### src/rtl/lsq_mem_arbiter.sv
// Arbitrates the single data-memory port between LSQ loads and committed stores.
// Loads win for latency; a wait counter lets a starved store through.
module lsq_mem_arbiter #(
  parameter int unsigned MEM_LAT      = 2,
  parameter int unsigned STARVE_LIMIT = 4,
  parameter int unsigned ADDR_W       = 10,
  parameter int unsigned DATA_W       = 8
) (
  input  logic              clk,
  input  logic              rstn,
  input  logic              ld_req_valid,
  output logic              ld_req_ready,
  input  logic [ADDR_W-1:0] ld_req_addr,
  input  logic [31:0]       ld_req_tag,
  input  logic              st_req_valid,
  output logic              st_req_ready,
  input  logic [ADDR_W-1:0] st_req_addr,
  input  logic [DATA_W-1:0] st_req_data,
  input  logic              flush,
  output logic              mem_en,
  output logic              mem_we,
  output logic [ADDR_W-1:0] mem_addr,
  output logic [DATA_W-1:0] mem_wdata,
  input  logic [DATA_W-1:0] mem_rdata,
  output logic              ld_resp_valid,
  output logic [31:0]       ld_resp_tag,
  output logic [DATA_W-1:0] ld_resp_data,
  output logic              busy
);

  localparam int unsigned LatW = (MEM_LAT > 1) ? $clog2(MEM_LAT) : 1;
  localparam int unsigned CntW = $clog2(STARVE_LIMIT + 1);

  typedef enum logic {StIdle, StRdWait} state_e;

  state_e            state_q, state_d;
  logic [LatW-1:0]   lat_cnt_q, lat_cnt_d;
  logic [CntW-1:0]   st_wait_q, st_wait_d;
  logic              squash_q, squash_d;
  logic [31:0]       tag_q, tag_d;
  logic              resp_valid_q, resp_valid_d;
  logic [31:0]       resp_tag_q, resp_tag_d;
  logic [DATA_W-1:0] resp_data_q, resp_data_d;
  logic              ld_grant, st_grant, starved;

  assign starved = (st_wait_q >= CntW'(STARVE_LIMIT));

  always_comb begin
    state_d      = state_q;
    lat_cnt_d    = lat_cnt_q;
    st_wait_d    = st_wait_q;
    squash_d     = squash_q;
    tag_d        = tag_q;
    resp_valid_d = 1'b0;
    resp_tag_d   = resp_tag_q;
    resp_data_d  = resp_data_q;
    ld_grant     = 1'b0;
    st_grant     = 1'b0;

    unique case (state_q)
      StIdle: begin
        if (!rstn) begin
          st_grant = st_req_valid && (!ld_req_valid || starved);
          ld_grant = ld_req_valid && !st_grant;
        end
        if (ld_grant) begin
          tag_d     = ld_req_tag;
          lat_cnt_d = LatW'(MEM_LAT - 1);
          squash_d  = flush;
          state_d   = StRdWait;
        end
      end
      StRdWait: begin
        if (lat_cnt_q == '0) begin
          // Read data lands this cycle; a flush now still suppresses the response.
          resp_valid_d = !squash_q && !flush;
          if (resp_valid_d) begin
            resp_tag_d  = tag_q;
            resp_data_d = mem_rdata;
          end
          squash_d = 1'b0;
          state_d  = StIdle;
        end else begin
          lat_cnt_d = lat_cnt_q - 1'b1;
          if (flush) squash_d = 1'b1;
        end
      end
      default: state_d = StIdle;
    endcase

    if (st_grant) begin
      st_wait_d = '0;
    end else if (st_req_valid && !starved) begin
      st_wait_d = st_wait_q + 1'b1;
    end
  end

  always_ff @(posedge clk) begin
    if (rstn) begin
      state_q      <= StIdle;
      lat_cnt_q    <= '0;
      st_wait_q    <= '0;
      squash_q     <= 1'b0;
      tag_q        <= '0;
      resp_valid_q <= 1'b0;
      resp_tag_q   <= '0;
      resp_data_q  <= '0;
    end else begin
      state_q      <= state_d;
      lat_cnt_q    <= lat_cnt_d;
      st_wait_q    <= st_wait_d;
      squash_q     <= squash_d;
      tag_q        <= tag_d;
      resp_valid_q <= resp_valid_d;
      resp_tag_q   <= resp_tag_d;
      resp_data_q  <= resp_data_d;
    end
  end

  assign ld_req_ready  = ld_grant;
  assign st_req_ready  = st_grant;
  assign mem_en        = ld_grant || st_grant;
  assign mem_we        = st_grant;
  assign mem_addr      = st_grant ? st_req_addr : ld_req_addr;
  assign mem_wdata     = st_grant ? st_req_data : '0;
  assign ld_resp_valid = resp_valid_q;
  assign ld_resp_tag   = resp_tag_q;
  assign ld_resp_data  = resp_data_q;
  assign busy          = (state_q == StRdWait);

endmodule

### config.mk
export PLATFORM = ihp-sg13g2
export DESIGN_NAME = lsq_mem_arbiter
export DESIGN_NICKNAME = d
export VERILOG_FILES = /design/src/rtl/lsq_mem_arbiter.sv
export SDC_FILE = /design/constraint.sdc
export NUM_CORES = 1
export LEC_CHECK = 0
export BUFFER_PORTS_ARGS = -buffer_cell sg13g2_buf_2
export CAP_MARGIN = 5
export CORE_ASPECT_RATIO = 1.4
export CORE_MARGIN = 20
export CORE_UTILIZATION = 45
export CTS_CLUSTER_DIAMETER = 100
export CTS_CLUSTER_SIZE = 6
export DETAILED_ROUTE_END_ITERATION = 10
export PLACE_DENSITY = 0.79
export SLEW_MARGIN = 0
export SYNTH_ARGS = -nofsm -noshare
export SYNTH_HDL_FRONTEND = slang
export SYNTH_SLANG_ARGS = --single-unit
### constraint.sdc
create_clock -name clk -period 3 [get_ports clk]
set_clock_uncertainty 0.2 [all_clocks]
set_input_delay 0.15 -clock clk [delete_from_list [all_inputs] [get_ports clk]]
set_output_delay 0.15 -clock clk [all_outputs]
set_load 0.005 [all_outputs]
---- After elaboration in Yosys (flattened, before gate mapping) ----
Cells that the tools add are included.
operators by class
  equality and inequality tests ........... 2
  reduce and logical (&&, ||, !) cells .... 16
  magnitude comparators ................... 1
  add/sub/neg operators ................... 2
  mux-type cells .......................... 17
  bitwise gates (word level) .............. 2
operators by type and width
  cell                                                      number
  2-to-1 mux 1 bit                                          12
  2-to-1 mux 10 bit                                         1
  2-to-1 mux 8 bit                                          1
  one-hot mux 1 bit (2 select lines)                        3
  logical NOT 1 bit                                         5
  logical AND 1 bit                                         4
  AND reduction 2 bit                                       2
  adder 3 x 1 -> 3 bit, second input constant               1
  greater-or-equal comparator 3 bit, second input constant  1
  != test 3 bit, second input constant                      1
  AND reduction 3 bit                                       1
  OR reduction 3 bit                                        1
  logical OR 1 bit                                          2
  != test 2 bit, second input constant                      1
  NOT 1 bit                                                 2
  OR reduction 2 bit                                        1
  subtractor 1 bit, second input constant                   1
storage, ports and cells
  register bits after elaboration ......... 79
  input bits .............................. 73
  output and inout port bits .............. 64

---- Logic depth before layout (Yosys ltp) ----
Gate-level depths: netlist (run 1).
  depth in word-level cells ............... 9
  depth in mapped cells ................... 6

---- Worst setup path after synthesis (run 1) ----
No wires, ideal clock.
  kind .................................... register to output
  start point ............................. register state_q (netlist: busy)
  end point ............................... output mem_addr[1]
  arrival ................................. 799 ps
  path slack .............................. 1851 ps
  stages on the path, launching flop included .. 6
  data required time ...................... 2650 ps
  path through ............................ dfrbpq_1 > nor2_2 > nand3b_1 > inv_4 > buf_8 > mux2_1
on the way
  word-level cells in the longest chain between the ends .. 2
ends and longest elaborated chain
  what                      line  text
  start: declaration        36    state_e state_q, state_d;
  start signal: assignment  100   state_q <= StIdle;
  start signal: assignment  109   state_q <= state_d;
  2-to-1 mux 1 bit          60    unique case (state_q)
  net mem_we                21    output logic mem_we,
  2-to-1 mux 10 bit         124   assign mem_addr = st_grant ? st_req_addr : ld_req_addr;
  end: declaration          22    output logic [ADDR_W-1:0] mem_addr,
The timed path passes the listed nets, and every way through them passes these cells.

---- Worst setup path after layout (run 1) ----
  start point ............................. input st_req_valid
  end point ............................... register tag_q[23]
on the way
  word-level cells in the longest chain between the ends .. 6
ends and longest elaborated chain
  what                           line  text
  start: declaration             15    input logic st_req_valid,
  logical AND 1 bit              63    st_grant = st_req_valid && (!ld_req_valid || starved);
  logical NOT 1 bit              64    ld_grant = ld_req_valid && !st_grant;
  logical AND 1 bit              64
  2-to-1 mux 1 bit               62    if (!rstn) begin
  2-to-1 mux 1 bit               60
  AND reduction 2 bit (no line)  n/a
  end signal: assignment         113   tag_q <= tag_d;
  end: declaration               40    logic [31:0] tag_q, tag_d;
Every way passes these cells. The select of a mux whose other input is x is not followed.
A chain may end at the register's enable or synchronous reset.

==> results by group, run 1 <==
Floorplan
  • Die ar.: 26,600 um^2
  • CORE AREA: 14,400 um^2
  • FP Rows: 37
  • Die X: 144 um
  • N_taps: 0
  • IO Pins: 137
  • Die Height: 185 um
  • Initial Util: 0.468

Global routing
  • GRT Total Usage: 0.0816
  • Vias in the first global route: 3,394
  • Total gr overflow: 0
  • Pin count of the biggest net entering global routing: 17
  • First-pass GRT wire length: 23,400 um
  • Initial antenna violation count: 0

STA
  • Max frequency: 485 MHz
  • Worst Slack Setup Final: 0.938 ns
  • RSZ-0062 raised after global routing: no
  • Hold WS: approximately 0.091 ns
  • Minimum clock period: 2.06 ns
  • Slew margin rel.: 0.872
  • Final hold vios: 0
  • Final Cycle Share: 0.687
  • Max-fanout violation count: 1
  • Final Max Slew Viols: 0
  • Setup TNS: 0 ns
  • Final Setup Violations: 0
  • Slew @ Worst Pin: 0.321 ns

Placement
  • Hpwl dp: ~12,000 um
  • Number of I/O port buffers: roughly 140
  • GP Congestion: 0.509
  • Dpl cells: around 580
  • Worst slack, placed: roughly 1.3 ns

Synth
  • Synth unique cells: 25
  • Synth top area share: 0.572
  • Synth top area cells: dfrbpq_1, mux2_1, a21oi_1, nand3_1, o21ai_1
  • Cell taking the most area after synthesis: dfrbpq_1
  • Most frequent cell after synthesis: dfrbpq_1
  • Sequential-to-total area share from yosys stat: 0.572
  • Average size of a mapped cell: between 15 and 20 um^2
  • Cells after synthesis: 351
  • Mapped Area: 6760 um^2
  • Synth warnings: 1
  • #FFs+latches synth: 79
  • Most used DFF post-synth: dfrbpq_1
  • Commonest cells in the netlist: dfrbpq_1, a21oi_1, mux2_1, nand3_1, o21ai_1

Detailed routing
  • Number of DRC markers in iteration 0: 214
  • Metal4 routed WL: ~320 um
  • Antenna viol nets, final: 0
  • Wire per inst: 24.5 um
  • Pre-antenna DRT Iters: 4
  • Vias/cell: approximately 5.1
  • Metal3 wire length: 6570 um
  • Number of remaining DRC errors: 0
  • Via count: 3,270
  • Drt total wl: 15,700 um
  • Wl on Metal2: ~8800 um

Power and ir drop
  • Flop pwr share: 0.525
  • Combinational share of power: 0.081
  • Cell-internal power: 2.41 mW
  • PwrDens: around 280 nW/um^2
  • Clock share of power: 0.394
  • Net switching power: 445 uW
  • Max VDD drop: roughly 0.0027 V
  • Leak: between 300 and 400 nW
  • Switching Share: 0.156

Layout
  • Share of cells above drive strength 1: 0.243
  • Area grow syn2layout: 48.6%
  • Final Core Density: 0.696
  • # diodes: 0
  • Final cell count without fillers: ~640
  • Final nets: 713

Critical path
  • Nature of the critical path endpoint: register
  • CP arrival: 2.04 ns
  • WP buf/inv: 5
  • Startpoint types: input port
  • Crit-path max cell delay: around 0.38 ns
  • Critical path class: input port to register
  • Crit-path cells: dlygate4sd3_1, buf_2, nand2_1, nand3_1, buf_1, buf_1, mux2_1, dlygate4sd3_1
  • CP required: 2.97 ns
  • CP top delay family: buffers and inverters
  • Slowest-stage cell, CP: dlygate4sd3_1
  • Critical path peak fanout: 8

CTS
  • Post-CTS resize count: 0
  • Clock sinks: around 80
  • CTS Buffer Depth: 2
  • Worst-skew pair later-pin latency: approximately 0.29 ns
  • CTS tree: built
  • CTS Buf Count: 17
  • Clock Tree Root: buf_8
  • Clk slew on worst S/H paths: 0.03 ns
  • H-tree depth: 4

Flow run
  • Maxcap violations: 0

Run status
  • Violated checks: fanout limit
  • Status: finished with violations

Min path
  • Hold Path Class: register to register
## metrics by stage
step / power [mW] / instance area (um^2)
detailed placement: 1.70 / 8540
global route: 2.93 / 10000
global placement: 1.69 / 8540
finish: 2.85 / 10000
floorplan: 1.62 / 7330
CTS: 2.87 / 10000
## metal layers
layer	part of all wire	vias up	global-route usage
Metal1	-	1783	-
Metal3	0.42	50	0.117
Metal2	0.56	1437	0.218
Metal4	0.020	0	0.00295
Metal5	0	-	0
## worst min-delay path: stages, from the launching register on
cell and delay [ns]:
dfrbpq_1 0.17, nand3_1 0.04, a21oi_1 0.05
## power groups by stage
stage | Sequential, mW | Clock, mW | Combinational, mW
CTS | 1.50 | 1.14 | 0.228
detailed placement | 1.51 | 0 | 0.190
floorplan | 1.51 | 0 | 0.118
global route | 1.50 | 1.18 | 0.251
finish | 1.50 | 1.13 | 0.231
global placement | 1.51 | 0 | 0.184
## what timing repair did
action	CTS	global route
hold buffers	46	0
hold endpoints to repair	55	0
setup buffers	0	0
## layout make-up
| cell class | count | area, um^2 |
|---|---|---|
| clock buffers | 17 | 749 |
| clock inverters | 1 | 5.44 |
| fillers | 639 | 4390 |
| inverters | 3 | 21.8 |
| multi-input cells | 234 | 2520 |
| flip-flops and latches | 79 | 3870 |
| tie cells | 79 | 573 |
| repair buffers | 226 | 2300 |
## cell usage in the layout, fill, tap and decap left out
| master | n |
|---|---|
| or2_1 | 2 |
| xnor2_1 | 1 |
| mux2_1 | 42 |
| buf_8 | 1 |
| and3_1 | 1 |
| nor3_1 | 5 |
| buf_16 | 16 |
| nor2_2 | 1 |
| nor4_1 | 1 |
| inv_1 | 3 |
| dfrbpq_1 | 79 |
| inv_4 | 1 |
| nor2_1 | 2 |
| nand2b_1 | 2 |
| nor2b_1 | 37 |
| xor2_1 | 1 |
| nand3b_1 | 3 |
| buf_2 | 136 |
| buf_1 | 44 |
| tiehi | 79 |
| nand2_1 | 3 |
| a21oi_1 | 43 |
| dlygate4sd3_1 | 46 |
| and2_1 | 8 |
| nand3_1 | 42 |
| o21ai_1 | 40 |
## flip-flops by register name, summed over array words and instances, names as in the netlist
signal	flops
busy	1
st_wait_q	3
ld_resp_valid	1
tag_q	32
lat_cnt_q	1
ld_resp_data	8
squash_q	1
ld_resp_tag	32
## logic make-up after synthesis
group,after synthesis,share of synthesized area
simple gates,107,0.145
mux,42,0.113
compound gates,83,0.111
other cells,1,0.00107
xor+xnor,2,0.00429
flops,79,0.572
buf+inv,37,0.0531
## worst paths after layout
kind                        startpoint                           end  slack, ns  depth (start not counted)
max                       st_req_valid        tag_q[23]$_SDFFE_PP0P_       0.94                          8
max reg2reg  st_wait_q[2]$_SDFFE_PP0P_        tag_q[23]$_SDFFE_PP0P_       1.04                          6
min reg2reg     tag_q[12]$_SDFFE_PP0P_  ld_resp_tag[12]$_SDFFE_PP0P_       0.09                          2
min             tag_q[12]$_SDFFE_PP0P_  ld_resp_tag[12]$_SDFFE_PP0P_       0.09                          2
Note: power is estimated with default switching activity, not from simulation.
==> inputs of run 2 (changes only) <==
==> constraint.sdc (replaced) <==
create_clock -name clk -period 2 [get_ports clk]
set_clock_uncertainty 0.2 [all_clocks]
set_input_delay 0.1 -clock clk [delete_from_list [all_inputs] [get_ports clk]]
set_output_delay 0.1 -clock clk [all_outputs]
set_load 0.005 [all_outputs]
==> results by group, run 2 (same netlist as run 1, synthesis figures left out) <==
Run status
  • Status: finished with violations
  • Violated checks: fanout limit

Floorplan
  • Initial Util: 0.468
  • Die X: 144 um
  • Die Height: 185 um
  • CORE AREA: between 10,000 and 15,000 um^2
  • Die ar.: 26,600 um^2
  • N_taps: 0
  • IO Pins: between 100 and 150
  • FP Rows: 37

CTS
  • Worst-skew pair later-pin latency: 0.29 ns
  • CTS Buf Count: 17
  • # Post-CTS Setup Buffers: 0
  • CTS tree: built
  • Clock Tree Root: buf_8
  • CTS Buffer Depth: 2
  • H-tree depth: 4
  • Clk slew on worst S/H paths: ~0.030 ns
  • Clock sinks: 79

Critical path
  • CP top delay family: buffers and inverters
  • Nature of the critical path endpoint: register
  • CP required: 1.97 ns
  • Crit-path cells: buf_1, nor2_1, and3_1, dlygate4sd3_1, nor4_1, dlygate4sd3_1
  • Launch point of the worst reg-to-reg path: busy$_SDFF_PP0_
  • Worst setup path start: busy$_SDFF_PP0_
  • WP buf/inv: 3
  • Critical path class: register to register
  • Slowest-stage cell, CP: dlygate4sd3_1
  • Cell mode on critical path: dlygate4sd3_1
  • Startpoint types: register
  • Critical path peak fanout: 6
  • CP arrival: 1.74 ns
  • Crit-path max cell delay: 0.40 ns

Placement
  • Hpwl dp: 12,200 um
  • Worst slack, placed: 0.567 ns
  • Dpl cells: 576
  • GP Congestion: 0.513
  • Number of I/O port buffers: between 100 and 150
  • Post-DP Area: 8560 um^2

STA
  • Final Cycle Share: 0.886
  • Final Setup Violations: 0
  • Max-fanout violation count: 1
  • Setup TNS: 0 ns
  • Minimum clock period: 1.77 ns
  • Max frequency: 564 MHz
  • Slew @ Worst Pin: 0.330 ns
  • Final hold vios: 0
  • Slew margin rel.: 0.868
  • Worst Slack Setup Final: 0.228 ns
  • RSZ-0062 raised after global routing: no
  • Final Max Slew Viols: 0
  • Hold WS: between 0.09 and 0.1 ns

Detailed routing
  • Wire per inst: ~24 um
  • Drt total wl: 15,700 um
  • Number of DRC markers in iteration 0: roughly 180
  • Pre-antenna DRT Iters: 4
  • Antenna viol nets, final: 0
  • Number of remaining DRC errors: 0
  • Via count: 3,336
  • Vias/cell: 5.18

Global routing
  • Vias in the first global route: approximately 3,500
  • Pin count of the biggest net entering global routing: 17
  • Total gr overflow: 0
  • First-pass GRT wire length: about 23,000 um
  • Initial antenna violation count: 0
  • GRT Total Usage: 0.0810

Layout
  • Final nets: about 700
  • Share of cells above drive strength 1: 0.247
  • Final cell count without fillers: 644
  • # diodes: 0
  • Filler cell count: 641
  • Final Core Density: 0.702
  • Commonest cells after routing, fill and taps aside: buf_2, dfrbpq_1, tiehi, dlygate4sd3_1, a21oi_1
  • Most common cell after layout, fill and taps aside: buf_2
  • Fin area: between 10,000 and 15,000 um^2
  • Area grow syn2layout: 49.8%

Power and ir drop
  • PwrDens: between 400 and 500 nW/um^2
  • Leak: 356 nW
  • Max VDD drop: 0.00446 V
  • Total power: around 4.3 mW

Min path
  • Hold Path Class: register to register
  • Hold Startpoint: tag_q[9]$_SDFFE_PP0P_

Flow run
  • Maxcap violations: 0
run 2: cell count changes in the layout (fill, tap and decap cells not counted), sizes merged:
cell,delta
buf,+1
dlygate4sd3,+4
run 2: final cells by class:
type                    count  area [um^2]  share of cell area
flip-flops and latches     79         3870               0.382
multi-input cells         234         2520               0.249
repair buffers            231         2380               0.235
clock buffers              17          749              0.0740
tie cells                  79          573              0.0566
inverters                   3         21.8             0.00215
clock inverters             1         5.44            0.000537
run 2: path summary, 6_finish.rpt:
check	to	slack (ns)	cells past startpoint
setup / recovery	squash_q$_SDFFE_PP0P_	0.23	6
hold / removal	ld_resp_tag[9]$_SDFFE_PP0P_	0.1	2
setup reg to reg	squash_q$_SDFFE_PP0P_	0.23	6
hold reg to reg	ld_resp_tag[9]$_SDFFE_PP0P_	0.1	2
run 2: timing repair:
item | 4_1_cts | 5_1_grt
hold buffers | 50 | 0
gates resized for setup | 0 | 0
endpoints found under the hold margin | 53 | 0
run 2: report_power, final:
part	switching, mW	internal, mW
Sequential	0.0224	2.22
Clock	0.479	1.20
Combinational	0.157	0.198
run 2: layer usage:
metal	routed length, um	track usage	vias to the layer above
Metal3	6500	0.118	63
Metal4	405	0.00139	0
Metal1	-	-	1797
Metal5	0	0	-
Metal2	8770	0.216	1476
run 2: tightest hold or removal path: stages (launching register included):
cell and delay (ns):
dfrbpq_1 0.18, nand3_1 0.04, a21oi_1 0.05
==> inputs of run 3 (changes only) <==
--- a/config.mk
+++ b/config.mk
@@ -5,6 +5,7 @@
 export SDC_FILE = /design/constraint.sdc
 export NUM_CORES = 1
 export LEC_CHECK = 0
+export ABC_AREA = 1
 export BUFFER_PORTS_ARGS = -buffer_cell sg13g2_buf_2
 export CAP_MARGIN = 5
 export CORE_ASPECT_RATIO = 1.4
@@ -13,7 +14,7 @@
 export CTS_CLUSTER_DIAMETER = 100
 export CTS_CLUSTER_SIZE = 6
 export DETAILED_ROUTE_END_ITERATION = 10
-export PLACE_DENSITY = 0.79
+export PLACE_DENSITY = 0.78
 export SLEW_MARGIN = 0
 export SYNTH_ARGS = -nofsm -noshare
 export SYNTH_HDL_FRONTEND = slang
==> results by group, run 3 <==
Synth
  • Sequential-to-total area share from yosys stat: 0.545
  • Mapped Area: 7100 um^2
  • Cell taking the most area after synthesis: dfrbpq_1
  • Synth warnings: 1
  • Commonest cells in the netlist: dfrbpq_1, nor2_2, inv_1
  • Cells after synthesis: 402
  • Average size of a mapped cell: 17.7 um^2
  • Synth top area share: 0.545
  • Synth top area cells: dfrbpq_1, nor2_2, nor3_2, o21ai_1, a21oi_1
  • Most used DFF post-synth: dfrbpq_1
  • #FFs+latches synth: 79
  • Most frequent cell after synthesis: dfrbpq_1
  • Synth unique cells: 23

Min path
  • Cells on Worst Hold Path: 2
  • Hold Path Class: register to register
  • Min-Delay Endpoint: ld_resp_tag[27]$_SDFFE_PP0P_
  • Hold Startpoint: ld_resp_tag[27]$_SDFFE_PP0P_

Power and ir drop
  • Clock share of power: 0.393
  • Net switching power: between 600 and 700 uW
  • PwrDens: 416 nW/um^2
  • Cell-internal power: 3.60 mW
  • Switching Share: 0.157
  • Flop pwr share: 0.528
  • Max VDD drop: 0.00544 V
  • Combinational share of power: 0.079
  • Leak: 392 nW

Detailed routing
  • Wire per inst: 22.2 um
  • Pre-antenna DRT Iters: 4
  • Vias/cell: 4.82
  • Antenna viol nets, final: 0
  • Number of remaining DRC errors: 0
  • Drt total wl: about 15,000 um
  • Via count: 3,334
  • Number of DRC markers in iteration 0: 138

STA
  • Final Cycle Share: 0.918
  • Max-fanout violation count: 1
  • Slew margin rel.: 0.864
  • Setup TNS: 0 ns
  • Slew @ Worst Pin: 0.340 ns
  • Final Setup Violations: 0
  • Final Max Slew Viols: 0
  • RSZ-0062 raised after global routing: no
  • Minimum clock period: 1.84 ns
  • Hold WS: about 0.082 ns
  • Final hold vios: 0
  • Max frequency: 545 MHz

Global routing
  • Pin count of the biggest net entering global routing: 17
  • Total gr overflow: 0
  • GRT Total Usage: 0.0772
  • Initial antenna violation count: 0
  • First-pass GRT wire length: 23,400 um
  • Vias in the first global route: 3,410

CTS
  • Clk slew on worst S/H paths: 0.03 ns
  • Worst-skew pair later-pin latency: 0.29 ns
  • Clock Tree Root: buf_8
  • CTS Buf Count: 17
  • Clock sinks: ~80
  • CTS Buffer Depth: 2
  • Post-CTS resize count: 0
  • Cts hold-fix bufs: 47
  • # Post-CTS Setup Buffers: 0
  • CTS tree: built
  • H-tree depth: 4

Critical path
  • CP required: 1.97 ns
  • Worst Reg-to-Reg Cells: 10
  • CP arrival: 1.81 ns
  • Startpoint types: input port
  • Reg2reg setup slack: roughly 0.21 ns
  • Launch point of the worst reg-to-reg path: st_wait_q[2]$_SDFFE_PP0P_
  • Critical path peak fanout: 8
  • R2r endpoint: squash_q$_SDFFE_PP0P_
  • Nature of the critical path endpoint: register
  • Critical path class: input port to register

Layout
  • Final cell count without fillers: 692
  • Commonest cells after routing, fill and taps aside: buf_2, dfrbpq_1, tiehi, nor2_2, inv_1
  • # diodes: 0
  • Share of cells above drive strength 1: 0.360
  • FF/Latch Area: 3870 um^2
  • Area grow syn2layout: 44.4%
  • Multi-input combinational cell area: 2400 um^2
  • Most common cell after layout, fill and taps aside: buf_2
  • Filler cell count: 716
  • Final nets: 766

Floorplan
  • IO Pins: 137
  • Die ar.: 27,600 um^2
  • Die Height: around 190 um
  • FP Rows: 38
  • Die X: 146 um
  • Initial Util: 0.468
  • CORE AREA: around 15,000 um^2
  • N_taps: 0

Placement
  • Hpwl dp: approximately 12,000 um
  • GP Congestion: 0.522
  • Number of I/O port buffers: between 100 and 150
  • Dpl cells: 627

Run status
  • Status: finished with violations
  • Violated checks: fanout limit

Flow run
  • Maxcap violations: 0
## run 3: changes by cell type after synthesis, sizes merged, moves of 8 or more
cell   change
nor2      +66
inv       +57
mux2      -42
nand3     -38
nor3      +29
nor2b     -27
nand2     +21
o21ai     +10
and2       -8
## run 3: kinds of logic after synthesis
group | Yosys count | synth area share
other | 1 | 0.00102
AO/OA/AOI/OAI | 93 | 0.119
flip-flops | 79 | 0.545
AND/OR/NAND/NOR | 142 | 0.219
buffers and inverters | 87 | 0.116
## run 3: stage by stage
stage          instance area, um^2  total power, mW  worst slack, ns  utilization
3_5_place_dp                  8730             2.55            0.490        0.575
5_1_grt                      10200             4.40           0.0482        0.676
4_1_cts                      10200             4.29            0.168        0.676
6_report                     10200             4.27            0.164        0.676
2_1_floorplan                 7670             2.45            0.980            -
3_3_place_gp                  8730             2.54            0.547        0.575
## run 3: power by group through the flow
stage                     logic, mW  clock network, mW  registers, mW
after floorplan               0.178                  0           2.27
after global placement        0.267                  0           2.27
after detailed placement      0.276                  0           2.27
after CTS                     0.335               1.70           2.26
after global routing          0.371               1.77           2.26
final                         0.337               1.68           2.26
## run 3: routing by layer
metal / wire, um / global-route usage
Metal2: 9810 / 0.234
Metal3: 5030 / 0.0921
Metal4: 486 / 0
Metal5: 0 / 0
## run 3: worst max path at each step
stage                                         start                     end  slack (ns)  depth (start not counted)
after floorplan           st_wait_q[2]$_SDFFE_PP0P_  tag_q[10]$_SDFFE_PP0P_        0.98                          9
after global placement    st_wait_q[2]$_SDFFE_PP0P_   tag_q[5]$_SDFFE_PP0P_        0.55                         10
after detailed placement  st_wait_q[2]$_SDFFE_PP0P_  tag_q[11]$_SDFFE_PP0P_        0.49                         10
after CTS                              ld_req_valid   squash_q$_SDFFE_PP0P_        0.17                         10
after global routing                   ld_req_valid   squash_q$_SDFFE_PP0P_        0.05                         11
final                                  ld_req_valid   squash_q$_SDFFE_PP0P_        0.16                         10
## run 3: cell type report
cell class / count / share of cell area
tie: 79 / 0.0559
inverter: 60 / 0.0361
multi-input combinational: 235 / 0.234
clock buffer: 17 / 0.0731
sequential: 79 / 0.378
timing repair buffer: 221 / 0.223
clock inverter: 1 / 0.000531
## run 3: worst max-delay path, stage by stage
cell	delay [ns]
dlygate4sd3_1	0.37
buf_2	0.09
nor2b_2	0.08
nand3_1	0.06
buf_1	0.29
buf_1	0.27
nand2_1	0.09
nand3_1	0.05
nand2_1	0.04
dlygate4sd3_1	0.37
